`config.mk`:
```
export PLATFORM = asap7
export DESIGN_NAME = mem_fwd_watch
export DESIGN_NICKNAME = d
export VERILOG_FILES = /design/src/rtl/mem_fwd_watch_pkg.sv /design/src/rtl/mem_fwd_watch_fwd_prio_sel.sv /design/src/rtl/mem_fwd_watch.sv
export SDC_FILE = /design/constraint.sdc
export NUM_CORES = 1
export LEC_CHECK = 0
export BUFFER_PORTS_ARGS = -buffer_cell BUFx2_ASAP7_75t_R
export CAP_MARGIN = 20
export CELL_PAD_IN_SITES_DETAIL_PLACEMENT = 0
export CELL_PAD_IN_SITES_GLOBAL_PLACEMENT = 1
export CORE_UTILIZATION = 47
export CORNER = TC
export DETAILED_ROUTE_END_ITERATION = 8
export GPL_ROUTABILITY_DRIVEN = 1
export HOLD_SLACK_MARGIN = 6.0
export PLACE_DENSITY_LB_ADDON = 0.1
export SLEW_MARGIN = 20
export SYNTH_ARGS = -nofsm -noshare
export SYNTH_HDL_FRONTEND = slang
export SYNTH_SLANG_ARGS = --single-unit
```
`constraint.sdc`:
```
# times in ps, capacitances in fF
create_clock -name clk -period 840 [get_ports clk]
set_input_delay 84 -clock clk [delete_from_list [all_inputs] [get_ports clk]]
set_output_delay 84 -clock clk [all_outputs]
set_load 1 [all_outputs]
```
`src/rtl/mem_fwd_watch_pkg.sv`:
```
// Shared defaults and types for the data-memory forwarding / watch-mirror unit.
package mem_fwd_watch_pkg;

    localparam int DATA_W_DFLT    = 16;
    localparam int ADDR_W_DFLT    = 15;
    localparam int FWD_DEPTH_DFLT = 2;
    localparam int NUM_WATCH_DFLT = 3;

    localparam logic [3*ADDR_W_DFLT-1:0] WATCH_RST_ADDR_DFLT = {15'd555, 15'd4, 15'd1};

    // Default-width view of one in-flight write; parametrised users keep split arrays.
    typedef struct packed {
        logic                   valid;
        logic [ADDR_W_DFLT-1:0] addr;
        logic [DATA_W_DFLT-1:0] data;
    } t_fwd_entry;

    function automatic int idxWidth(input int n);
        return (n > 1) ? $clog2(n) : 1;
    endfunction

endpackage

```
`src/rtl/mem_fwd_watch_fwd_prio_sel.sv`:
```
// Youngest-first match and select across the in-flight write entries.
module fwd_prio_sel #(
    parameter int DEPTH  = 2,
    parameter int ADDR_W = 15,
    parameter int DATA_W = 16
) (
    input  logic [DEPTH-1:0]             valid_i,
    input  logic [DEPTH-1:0][ADDR_W-1:0] addr_i,
    input  logic [DEPTH-1:0][DATA_W-1:0] data_i,
    input  logic [ADDR_W-1:0]            rdAddr_i,
    output logic                         hit_o,
    output logic [DATA_W-1:0]            data_o
);

    // Walk oldest to youngest so the youngest matching entry is assigned last.
    always_comb begin
        hit_o  = 1'b0;
        data_o = '0;
        for (int k = DEPTH - 1; k >= 0; k--) begin
            if (valid_i[k] && (addr_i[k] == rdAddr_i)) begin
                hit_o  = 1'b1;
                data_o = data_i[k];
            end
        end
    end

endmodule

```
`src/rtl/mem_fwd_watch.sv`:
```
// Data-memory write forwarding, reprogrammable address mirrors and a forward-hit counter.
module mem_fwd_watch
    import mem_fwd_watch_pkg::*;
#(
    parameter int DATA_W    = DATA_W_DFLT,
    parameter int ADDR_W    = ADDR_W_DFLT,
    parameter int DEPTH     = FWD_DEPTH_DFLT,
    parameter int NUM_WATCH = NUM_WATCH_DFLT,
    parameter logic [NUM_WATCH*ADDR_W-1:0] WATCH_RST_ADDR = WATCH_RST_ADDR_DFLT,
    parameter int CNT_W     = 16,
    localparam int CIDX_W   = idxWidth(NUM_WATCH)
) (
    input  logic                                clk,
    input  logic                                resetN,
    input  logic                                WrEn102,
    input  logic [ADDR_W-1:0]                   WrAddr102,
    input  logic [DATA_W-1:0]                   WrData102,
    input  logic [ADDR_W-1:0]                   RdAddr102,
    input  logic [DATA_W-1:0]                   RamRdData102,
    output logic [DATA_W-1:0]                   RdData102,
    output logic                                FwdHit102,
    input  logic                                CfgWrEn,
    input  logic [CIDX_W-1:0]                   CfgIdx,
    input  logic [ADDR_W-1:0]                   CfgAddr,
    output logic [NUM_WATCH-1:0][DATA_W-1:0]    WatchData101,
    output logic [NUM_WATCH-1:0]                WatchValid101,
    output logic [NUM_WATCH-1:0][ADDR_W-1:0]    WatchAddr,
    input  logic                                CntClr,
    output logic [CNT_W-1:0]                    FwdHitCnt
);

    logic [DEPTH-1:0]                 entValid_q, entValid_d;
    logic [DEPTH-1:0][ADDR_W-1:0]     entAddr_q,  entAddr_d;
    logic [DEPTH-1:0][DATA_W-1:0]     entData_q,  entData_d;

    logic [NUM_WATCH-1:0][ADDR_W-1:0] watchAddr_q,  watchAddr_d;
    logic [NUM_WATCH-1:0][DATA_W-1:0] watchData_q,  watchData_d;
    logic [NUM_WATCH-1:0]             watchValid_q, watchValid_d;
    logic [NUM_WATCH-1:0]             cfgSel, wrHit;

    logic [CNT_W-1:0]                 cnt_q, cnt_d;
    logic                             selHit;
    logic [DATA_W-1:0]                selData;

    // Entry k carries the write issued k+1 cycles ago; the current write is never forwarded.
    always_comb begin
        entValid_d[0] = WrEn102;
        entAddr_d[0]  = WrAddr102;
        entData_d[0]  = WrData102;
        for (int k = 1; k < DEPTH; k++) begin
            entValid_d[k] = entValid_q[k-1];
            entAddr_d[k]  = entAddr_q[k-1];
            entData_d[k]  = entData_q[k-1];
        end
    end

    fwd_prio_sel #(
        .DEPTH  (DEPTH),
        .ADDR_W (ADDR_W),
        .DATA_W (DATA_W)
    ) u_sel (
        .valid_i  (entValid_q),
        .addr_i   (entAddr_q),
        .data_i   (entData_q),
        .rdAddr_i (RdAddr102),
        .hit_o    (selHit),
        .data_o   (selData)
    );

    assign FwdHit102 = selHit;
    assign RdData102 = selHit ? selData : RamRdData102;

    // Config to an index beats a same-cycle write to it and also hides the write-through.
    always_comb begin
        for (int i = 0; i < NUM_WATCH; i++) begin
            cfgSel[i]       = CfgWrEn && (CfgIdx == CIDX_W'(i));
            wrHit[i]        = WrEn102 && (WrAddr102 == watchAddr_q[i]) && !cfgSel[i];
            watchAddr_d[i]  = watchAddr_q[i];
            watchData_d[i]  = watchData_q[i];
            watchValid_d[i] = watchValid_q[i];
            if (cfgSel[i]) begin
                watchAddr_d[i]  = CfgAddr;
                watchData_d[i]  = '0;
                watchValid_d[i] = 1'b0;
            end else if (wrHit[i]) begin
                watchData_d[i]  = WrData102;
                watchValid_d[i] = 1'b1;
            end
            WatchData101[i]  = wrHit[i] ? WrData102 : watchData_q[i];
            WatchValid101[i] = wrHit[i] | watchValid_q[i];
        end
    end

    assign WatchAddr = watchAddr_q;

    always_comb begin
        cnt_d = cnt_q;
        if (CntClr) begin
            cnt_d = '0;
        end else if (FwdHit102 && (cnt_q != '1)) begin
            cnt_d = cnt_q + CNT_W'(1);
        end
    end

    assign FwdHitCnt = cnt_q;

    always_ff @(posedge clk) begin
        if (!resetN) begin
            entValid_q   <= '0;
            entAddr_q    <= '0;
            entData_q    <= '0;
            watchData_q  <= '0;
            watchValid_q <= '0;
            cnt_q        <= '0;
            for (int i = 0; i < NUM_WATCH; i++) begin
                watchAddr_q[i] <= WATCH_RST_ADDR[i*ADDR_W +: ADDR_W];
            end
        end else begin
            entValid_q   <= entValid_d;
            entAddr_q    <= entAddr_d;
            entData_q    <= entData_d;
            watchAddr_q  <= watchAddr_d;
            watchData_q  <= watchData_d;
            watchValid_q <= watchValid_d;
            cnt_q        <= cnt_d;
        end
    end

endmodule

```
==> summary.md, run 1 <==
| Metric | Value |
|---|---|
| Status | completed |
| Relative slew margins | 0.4610 |
| Most frequent cells in the layout | BUFx2, DFFHQNx1, INVx1 |
| Hold Path End | entValid_q[0] |
| Crit path DAT | 514 ps |
| I/O Pins | 213 |
| Core Area | 258.1 um^2 |
| Max cap viols | 0 |
| Post-Syn Area | 124.0 um^2 |
| Reg2reg start | WatchAddr[17] |
| Share of cells above drive strength 1 | 0.5282 |
| Asr flop ratio synth | 0 |
| Hold Fails Final Rpt | 0 |
| Die width | 18.24 um |
| Die Y | 18.24 um |
| Most frequent CP cell | OR5x1 |
| RSZ-0062 raised after global routing | no |
| Reg2Reg Depth | 7 |
| Drt first-iter violations | 125 |
| Leak | 137.0 nW |
| Worst Skew | 7.524 ps |
| Slew Limit Fails | 0 |
| Max Fclk | 1.674 GHz |
| Endpoints failing setup | 0 |
| Drt drc | 0 |
| Largest stage delay on the critical path | 90 ps |
| Post-synthesis cell type count | 39 |
| Crit path capture type | output port |
| Layout area overhead | 16.50% |
| Largest net degree at the start of global routing | 63 |
| CP startpoint kind | flip-flop |
| Fill cells | 1459 |
| Hold-fix buffers, CTS | 0 |
| DP HPWL | 2064 um |
| GPL Wtd Cong | 0.5787 |
| Tot Pwr | 0.5259 mW |
| Routed Antenna Nets | 0 |
| Root buffer cell | BUFx4 |
| Clock latency on the worst-skew pair | 86 ps |
| Clock buffer depth | 2 |
| Die area | 332.7 um^2 |
| Htree depth | 4 |
| Critical path, cell by cell | XNOR2x2, OR4x1, OR5x1, OR5x1, BUFx3, NAND2x1, OA21x2, BUFx2 |
| Nets | 1207 |
| Gr usage total | 0.09633 |
| Via count | 8677 |
| Tcrit/Tclk final | 0.7113 |
| Rows | 59 |
| Post-cts gate resize count | 0 |
| Yosys Warn Count | 1 |
| Syn Inst Count | 941 |
| Slowest stage cell, crit path | OR5x1 |
| Worst Tran Pin Value | 172.5 ps |
| Reg clk slew, reported paths | 18 ps |
| WHS Path Cells | 2 |
| Post-synth top flop | DFFHQNx1 |
| Initial DRT Pass Iterations | 3 |
| VDD IR max | 1.596 mV |
| Overflow after GRT | 0 |
| Post-synthesis sequential area ratio | 0.4140 |
| Routed WL per cell | 2.177 um |
| Clock sink total | 176 |
| Routed vias/inst | 6.919 |
| Commonest non-fill, non-tap cell in the layout | BUFx2 |
| Critical path class | reg2out |
| CTS tree | done |
| Starting density of the core | 0.4804 |
| Required @ worst endpoint | 756 ps |
| Synthesized flop and latch total | 176 |
| Worst reg2reg setup slack | 411 ps |
| Worst-path fanout max | 37 |
| FF-to-FF End | watchData_q[28] |
| Port Buffers | 212 |
| Min cycle time layout | 597.5 ps |
| Hold Startpoint | WrEn102 |
| Avg Inst Size Synth | 0.1317 um^2 |
| Total Wirelength | 2730 um |
| PwrDens | 3641 nW/um^2 |
| First-pass GRT wire length | 4160 um |
| Cts bufs inserted | 17 |
| Number of global-route vias before repair | 8012 |
| Hold Path Class | in2reg |
| Setup Buffers After CTS | 0 |
| Syn Nets | 1025 |
| ANT cells | 0 |
| Setup tns final | 0 ps |
==> registers in the layout (all words and copies together) (netlist names) <==
signal and flops:
watchValid_q 3, entAddr_q 15, WatchAddr 45, FwdHitCnt 16
watchData_q 48, entValid_q 2, entAddr_d 15, entData_d 16
entData_q 16
==> area by class of cell <==
type,count,area [um^2],area share
Clock inverter,11,1.560,0.01080
Multi-Input combinational cell,586,62.80,0.4348
Sequential cell,176,51.32,0.3553
Tap cell,118,3.441,0.02382
Clock buffer,21,3.922,0.02716
Inverter,125,5.482,0.03796
Timing Repair Buffer,217,15.91,0.1101
==> cell usage after synthesis, types with 3 or more instances <==
cell	instances	area share
DFFHQNx1	176	0.41
INVx1	124	0.044
OA211x2	88	0.083
AND2x2	74	0.052
NAND2x1	61	0.043
OA21x2	60	0.049
OR2x2	58	0.041
BUFx2	44	0.026
XNOR2x2	37	0.048
OR4x1	32	0.026
AO21x1	29	0.020
XOR2x2	25	0.032
OAI21x1	17	0.016
NOR2x1	15	0.011
AND3x1	13	0.0092
AOI21x1	13	0.012
AND4x1	11	0.0091
OR3x1	10	0.0071
AO22x1	7	0.0074
BUFx3	7	0.0049
OAI22x1	6	0.0071
OR5x1	6	0.0056
AND5x1	5	0.0047
NOR3x1	3	0.0039
==> stage by stage <==
stage | utilization | hold slack (ps) | area, um^2 | instances | worst slack [ps]
2_1_floorplan | - | 53.58 | 124.0 | 941 | 419.5
3_3_place_gp | 0.5384 | 57.64 | 138.9 | 1222 | 282.5
3_5_place_dp | 0.5384 | 57.52 | 138.9 | 1222 | 272.8
4_1_cts | 0.5597 | 18.80 | 144.4 | 1254 | 247.0
5_1_grt | 0.5597 | 16.31 | 144.4 | 1254 | 228.7
6_report | 0.5597 | 22.09 | 144.4 | 1254 | 242.5
==> worst max path at each step <==
stage          slack (ps)  cells past startpoint           from          endpoint
5_1_grt               229                      8  WatchAddr[17]  WatchData101[21]
3_3_place_gp          283                      9        CfgWrEn  WatchData101[39]
4_1_cts               247                      8  WatchAddr[17]  WatchData101[22]
3_5_place_dp          273                      9        CfgWrEn  WatchData101[42]
6_report              242                      8  WatchAddr[17]  WatchData101[28]
2_1_floorplan         419                      7   WrAddr102[5]  WatchData101[21]
==> critical path: cells and delay by family, from the launching register on <==
kind | cells | cell delay (ps)
simple gates | 4 | 194
buf+inv | 2 | 88
flops | 1 | 64
xor+xnor | 1 | 41
compound gates | 1 | 26
==> power breakdown <==
part	switching (mW)	leakage, nW	internal, mW
clock network	0.102	7.18	0.103
registers	0.00478	39.1	0.255
logic	0.0284	90.7	0.0332
==> kinds of logic (layout without fill, tap and decap cells) <==
kind of cell              count (synthesis)  count (layout)  synth area share
DFF                                     176             176            0.4140
and+or+nand+nor                         296             296            0.2216
buffers and inverters                   179             374           0.07950
xor gates and xnor gates                 62              62           0.08021
AOI/OAI and AO/OA                       228             228            0.2048
==> layer usage <==
metal	vias up	track usage	wire length, um
M7	-	0	0
M4	126	0.03457	226
M6	0	0	0
M5	0	0.03308	124
M3	437	0.1766	1227
M1	3514	-	-
M2	4600	0.2302	1152
(Power assumes the default switching activity.)
==> run 2, diff against run 1 <==
--- a/config.mk
+++ b/config.mk
@@ -9,7 +9,7 @@
 export CAP_MARGIN = 20
 export CELL_PAD_IN_SITES_DETAIL_PLACEMENT = 0
 export CELL_PAD_IN_SITES_GLOBAL_PLACEMENT = 1
-export CORE_UTILIZATION = 47
+export CORE_UTILIZATION = 43
 export CORNER = TC
 export DETAILED_ROUTE_END_ITERATION = 8
 export GPL_ROUTABILITY_DRIVEN = 1
==> constraint.sdc (replaced) <==
# times in ps, capacitances in fF
create_clock -name clk -period 560 [get_ports clk]
set_input_delay 56 -clock clk [delete_from_list [all_inputs] [get_ports clk]]
set_output_delay 56 -clock clk [all_outputs]
set_load 1 [all_outputs]
==> run 2 against run 1 <==
Effect of this change:
- final cell count rose by 3.7%
- sequential cell count did not move
- non-clock buffer count rose by 41
- total power rose by 57%
- die area rose by 8.3%
- worst hold slack got worse by 11 ps
- cell area rose by 2.7%
- first-iteration DRC count rose by 86%
- global-route usage barely moved
- register-to-register slack got worse by 250 ps
- clock power rose by 66%
- sequential power rose by 50%
==> summary.md, run 2 (synthesis results as in run 1) <==
| Metric | Value |
|---|---|
| VDD IR max | 2.209 mV (+38%) |
| Drt first-iter violations | 232 (+86%) |
| Hold Path Class | in2reg |
| I/O Pins | 213 (unchanged) |
| Critical path class | reg2out |
| Hold Fails Final Rpt | 0 (unchanged) |
| Tcrit/Tclk final | 0.9462 |
| CP startpoint kind | flip-flop |
| M3 wire len | 1297 um (+5.7%) |
| Worst setup path end | WatchData101[40] |
| GPL Wtd Cong | 0.5756 (-0.54%) |
| Routed length on M2 | 1261 um (+9.5%) |
| Post-cts gate resize count | 0 (unchanged) |
| Crit path capture type | output port |
| Reg2Reg Depth | 6 (-1) |
| Largest net degree at the start of global routing | 90 (+43%) |
| M4 GRT Util | 0.03290 (-0.001674) |
| Routed vias/inst | 6.919 (about the same) |
| Sw Pwr | 0.1994 mW (+48%) |
| Share of cells above drive strength 1 | 0.5446 (+0.01644) |
| Cts bufs inserted | 17 (unchanged) |
| ANT cells | 0 (unchanged) |
| Number of global-route vias before repair | 8178 (+2.1%) |
| Root buffer cell | BUFx4 |
| Required @ worst endpoint | 504 ps (-252 ps) |
| Max Fclk | 1.887 GHz |
| Drt drc | 0 (unchanged) |
| Reg clk slew, reported paths | 18 ps (about the same) |
| Worst Tran Pin Value | 222.8 ps (+50.35 ps) |
| Busiest grt layer | M2 |
| Commonest non-fill, non-tap cell in the layout | BUFx2 |
| GR M2 Demand/Resource | 0.2329 (+0.002692) |
| M4 Wirelength | 221 um (-2.2%) |
| Status | completed |
| Internal power | 0.6273 mW (+60%) |
| Sequential cell area | 51.32 um^2 (unchanged) |
| Largest register FFs | 48 (unchanged) |
| Routed Antenna Nets | 0 (unchanged) |
| Most frequent cells in the layout | BUFx2, DFFHQNx1, INVx1 |
| Setup tns final | 0 ps (unchanged) |
| Max cap viols | 0 (unchanged) |
| Crit path DAT | 474 ps (-40 ps) |
| Share of power burned in registers | 0.472 (-0.022) |
| Nets | 1248 (+3.4%) |
| Clock buffer depth | 2 (unchanged) |
| Worst reg2reg setup slack | 156 ps (-255 ps) |
| Clock latency on the worst-skew pair | 86 ps (about the same) |
| Min cycle time layout | 529.9 ps |
| Clock power share | 0.410 (+0.021) |
| Initial DRT Pass Iterations | 4 (+1) |
| Hold-fix buffers, CTS | 36 (+36) |
| Core Area | 282.9 um^2 (+9.6%) |
| Reg2reg start | FwdHitCnt[4] |
| Fill cells | 1566 (+7.3%) |
| Footprint of the multi-input gates | 62.80 um^2 (unchanged) |
| Reg with most FFs | watchData_q |
| Die Y | 18.98 um (+4.0%) |
| Switch share | 0.2412 (-0.01533) |
| FF-to-FF End | FwdHitCnt[0] |
| Post-DP Area | 139.4 um^2 (+0.36%) |
| Slew Limit Fails | 0 (unchanged) |
| Final non-filler cell area | 148.3 um^2 (+2.7%) |
| Clock sink total | 176 (unchanged) |
| Routed WL per cell | 2.224 um (+2.1%) |
| M3 GRT Util | 0.1775 (+0.0009292) |
| Die width | 18.98 um (+4.0%) |
| Htree depth | 4 (unchanged) |
| Launch point of the worst path | WatchAddr[36] |
| Leak | 141.4 nW (+3.2%) |
| Worst-path fanout max | 40 (+8.1%) |
| CTS tree | done |
| RSZ-0062 raised after global routing | no |
| Via count | 9001 (+3.7%) |
| Relative slew margins | 0.3037 (-0.1573) |
| Total Wirelength | 2893 um (+6.0%) |
| Endpoints failing setup | 0 (unchanged) |
| Setup Buffers After CTS | 0 (unchanged) |
| Rows | 62 (+5.1%) |
| Starting density of the core | 0.4382 (-0.04223) |
| Worst Skew | 7.317 ps (-0.2070 ps) |
| Port Buffers | 212 (unchanged) |
| PwrDens | 5574 nW/um^2 (+53%) |
| Power share of the combinational group | 0.118 (about the same) |
| First-pass GRT wire length | 4379 um (+5.3%) |
| Die area | 360.2 um^2 (+8.3%) |
| Overflow after GRT | 0 (unchanged) |
| DP HPWL | 2155 um (+4.4%) |
| Layout area overhead | 19.65% |
| Gr usage total | 0.09591 (-0.0004206) |
==> run 2: changes by cell type in the layout (fill, tap and decap cells not counted) <==
cell and change:
BUFx24 +2, BUFx10 +1, BUFx3 +2, INVx6 -2, BUFx2 +41, CKINVDCx6p67 +2
INVx8 -1, BUFx4f -2, BUFx6f +1, CKINVDCx5p33 -2, INVx5 -1
==> run 2: worst min path at each step <==
stage / cells past startpoint / endpoint / slack [ps] / from
final: 2 / entData_d[19] / 11 / WrData102[3]
after global routing: 2 / entData_d[19] / 6 / WrData102[3]
after CTS: 4 / WatchAddr[31] / 7 / CfgAddr[1]
after detailed placement: 1 / watchValid_q[0] / 56 / watchValid_q[0]
after global placement: 1 / watchValid_q[0] / 55 / watchValid_q[0]
after floorplan: 1 / watchValid_q[0] / 54 / watchValid_q[0]
==> run 2: per-layer routing <==
metal | part of all wire | vias to the layer above
M1 | - | 3596
M2 | 0.44 | 4800
M3 | 0.45 | 471
M4 | 0.076 | 134
M5 | 0.039 | 0
M6 | 0 | 0
M7 | 0 | -
==> run 2: through the flow <==
stage / power (mW) / worst slack (ps) / hold slack [ps] / util / std cells
final: 0.8268 / 30.14 / 10.88 / 0.5243 / 1301
after global routing: 0.8466 / 13.11 / 6.445 / 0.5243 / 1301
after CTS: 0.8327 / 31.81 / 6.554 / 0.5238 / 1299
after detailed placement: 0.4967 / 108.9 / 55.68 / 0.4928 / 1231
after global placement: 0.4967 / 109.6 / 55.18 / 0.4928 / 1231
after floorplan: 0.4644 / 189.8 / 53.58 / - / 941
==> run 2: power groups by stage <==
stage | Clock [mW] | Combinational (mW) | Sequential, mW
floorplan | 0 | 0.0630 | 0.401
global placement | 0 | 0.0937 | 0.403
detailed placement | 0 | 0.0937 | 0.403
CTS | 0.344 | 0.0983 | 0.390
global route | 0.354 | 0.103 | 0.390
finish | 0.339 | 0.0979 | 0.390
==> run 2: cell type report <==
class                           instances  share of cell area
Multi-Input combinational cell        586              0.4233
Sequential cell                       176              0.3460
Timing Repair Buffer                  258              0.1281
Inverter                              125             0.03696
Clock buffer                           25             0.03362
Tap cell                              124             0.02438
Clock inverter                          7            0.007667
==> run 2: critical path, cell delays in order (launching register included) <==
cell	delay [ps]
DFFHQNx1	63
XNOR2x2	40
OR4x1	39
OR5x1	48
OR4x1	71
BUFx6f	50
NAND2x1	24
OA21x2	25
BUFx2	19
==> run 3, diff against run 2 <==
--- a/config.mk
+++ b/config.mk
@@ -15,6 +15,7 @@
 export GPL_ROUTABILITY_DRIVEN = 1
 export HOLD_SLACK_MARGIN = 6.0
 export PLACE_DENSITY_LB_ADDON = 0.1
+export RECOVER_POWER = 50
 export SLEW_MARGIN = 20
 export SYNTH_ARGS = -nofsm -noshare
 export SYNTH_HDL_FRONTEND = slang
==> run 3 against run 2 <==
Effect of this change:
- register-to-register slack hardly changed
- via count hardly changed
- combinational power hardly changed
- die area stayed put
- highest routed layer unchanged
- worst hold slack stayed put
- worst setup slack hardly changed
- sequential share of layout area hardly changed
- cell area hardly changed
==> summary.md, run 3 (synthesis results as in run 1) <==
| Metric | Value |
|---|---|
| Reg2reg start | FwdHitCnt[4] |
| Routed length on M2 | 1261 um (unchanged) |
| Htree depth | 4 (unchanged) |
| CTS tree | done |
| Hold Path Class | in2reg |
| Clock sink total | 176 (unchanged) |
| Slew Limit Fails | 0 (unchanged) |
| Tcrit/Tclk final | 0.9462 (about the same) |
| Routed WL per cell | 2.224 um (about the same) |
| M3 wire len | 1297 um (unchanged) |
| Starting density of the core | 0.4382 (unchanged) |
| # placed instances | 1231 (unchanged) |
| Largest register FFs | 48 (unchanged) |
| Rows | 62 (unchanged) |
| Root buffer cell | BUFx4 |
| Setup tns final | 0 ps (unchanged) |
| Clock latency on the worst-skew pair | 86 ps (about the same) |
| Hold-fix buffers, CTS | 36 (unchanged) |
| Reg clk slew, reported paths | 18 ps (about the same) |
| Setup Buffers After CTS | 0 (unchanged) |
| Die area | 360.2 um^2 (unchanged) |
| Via count | 9002 (+0.011%) |
| First-pass GRT wire length | 4379 um (unchanged) |
| CP startpoint kind | flip-flop |
| Leak | 141.2 nW (about the same) |
| Most frequent cells in the layout | BUFx2, DFFHQNx1, INVx1 |
| Number of global-route vias before repair | 8178 (unchanged) |
| Required @ worst endpoint | 504 ps (about the same) |
| Overflow after GRT | 0 (unchanged) |
| Cell Count, Final, Fillers Out | 1301 (unchanged) |
| Power share of the combinational group | 0.119 (about the same) |
| Layout area overhead | 19.62% (about the same) |
| Routed vias/inst | 6.919 (about the same) |
| Internal power | 0.6275 mW (about the same) |
| I/O Pins | 213 (unchanged) |
| Worst reg2reg setup slack | 156 ps (about the same) |
| Reg2Reg Depth | 6 (unchanged) |
| Sw Pwr | 0.1994 mW (about the same) |
| Most frequent CP cell | OR4x1 |
| Share of power burned in registers | 0.471 (about the same) |
| Port Buffers | 212 (unchanged) |
| Relative slew margins | 0.01538 (-0.2883) |
| Endpoints failing setup | 0 (unchanged) |
| GPL Wtd Cong | 0.5756 (unchanged) |
| M4 Wirelength | 221 um (unchanged) |
| Slowest stage cell, crit path | OR4x1 |
| Share of cells above drive strength 1 | 0.5446 (unchanged) |
| PwrDens | 5577 nW/um^2 (about the same) |
| Critical path, cell by cell | XNOR2x2, OR4x1, OR5x1, OR4x1, BUFx6f, NAND2x1, OA21x2, BUFx2 |
| Hold Startpoint | WrData102[3] |
| ANT cells | 0 (unchanged) |
| Min cycle time layout | 529.9 ps (+0.0009000 ps) |
| Clock power share | 0.410 (about the same) |
| Gr usage total | 0.09591 (unchanged) |
| Worst Tran Pin Value | 315.1 ps (+92.26 ps) |
| Max cap viols | 0 (unchanged) |
| Commonest non-fill, non-tap cell in the layout | BUFx2 |
| Core Area | 282.9 um^2 (unchanged) |
| Initial DRT Pass Iterations | 4 (unchanged) |
| Reg with most FFs | watchData_q |
| Largest net degree at the start of global routing | 90 (unchanged) |
| Clock buffer depth | 2 (unchanged) |
| Hold Path End | entData_d[19] |
| RSZ-0062 raised after global routing | no |
| Die Y | 18.98 um (unchanged) |
| Total Wirelength | 2894 um (about the same) |
| Die width | 18.98 um (unchanged) |
| Worst hold margin | 10.88 ps (unchanged) |
| Crit path DAT | 474 ps (about the same) |
| Drt first-iter violations | 232 (unchanged) |
| Critical path class | reg2out |
| WHS Path Cells | 2 (unchanged) |
| Cts bufs inserted | 17 (unchanged) |
| Nets | 1248 (unchanged) |
| Tot Pwr | 0.8270 mW (about the same) |
| Drt drc | 0 (unchanged) |
| FF-to-FF End | FwdHitCnt[0] |
| Status | completed |
| Switch share | 0.2411 (about the same) |
| Max Fclk | 1.887 GHz (unchanged) |
| DP HPWL | 2155 um (unchanged) |
| Post-cts gate resize count | 0 (unchanged) |
| Largest stage delay on the critical path | 71 ps (about the same) |
| Worst-path fanout max | 40 (unchanged) |
| Worst Skew | 7.317 ps (unchanged) |
| Crit path capture type | output port |
| VDD IR max | 2.210 mV (about the same) |
| Routed Antenna Nets | 0 (unchanged) |
| Hold Fails Final Rpt | 0 (unchanged) |
-- run 3: metal layers --
metal | share of wire | up-vias | global-route usage
M7 | 0 | - | 0
M5 | 0.039 | 0 | 0.02749
M4 | 0.076 | 134 | 0.03290
M2 | 0.44 | 4801 | 0.2329
M6 | 0 | 0 | 0
M3 | 0.45 | 471 | 0.1775
M1 | - | 3596 | -
-- run 3: power by group through the flow --
stage                     sequential, mW  combinational [mW]  clock (mW)
after floorplan                    0.401              0.0630           0
after global placement             0.403              0.0937           0
final                              0.390              0.0980       0.339
after global routing               0.390               0.103       0.354
after CTS                          0.390              0.0983       0.344
after detailed placement           0.403              0.0937           0
-- run 3: cell type report --
class	instances	area [um^2]
Inverter	125	5.482
Tap cell	124	3.616
Clock buffer	25	4.986
Timing Repair Buffer	258	18.95
Multi-Input combinational cell	586	62.80
Clock inverter	7	1.137
Sequential cell	176	51.32
Fill cell	1569	134.6
-- run 3: worst max path at each step --
stage	to	startpoint	slack (ps)	depth (start not counted)
2_1_floorplan	WatchData101[21]	WatchAddr[17]	190	7
4_1_cts	WatchData101[19]	WatchAddr[17]	32	8
5_1_grt	WatchData101[24]	WatchAddr[17]	13	8
3_3_place_gp	WatchData101[23]	WrAddr102[5]	110	9
6_report	WatchData101[40]	WatchAddr[36]	30	8
3_5_place_dp	WatchData101[44]	WrAddr102[1]	109	9
-- run 3: critical path: cells and delay by family (launching register included) --
kind                      cells  cell delay [ps]
AOI/OAI and AO/OA             1               25
DFF                           1               63
buffers and inverters         2               69
xor gates and xnor gates      1               40
and+or+nand+nor               4              181
-- run 3: metrics by stage --
step / instance area, um^2 / setup slack, ps / util
floorplan: 124.0 / 189.8 / -
global placement: 139.4 / 109.6 / 0.4928
finish: 148.3 / 30.14 / 0.5241
global route: 148.3 / 13.11 / 0.5241
detailed placement: 139.4 / 108.9 / 0.4928
CTS: 148.2 / 31.81 / 0.5238
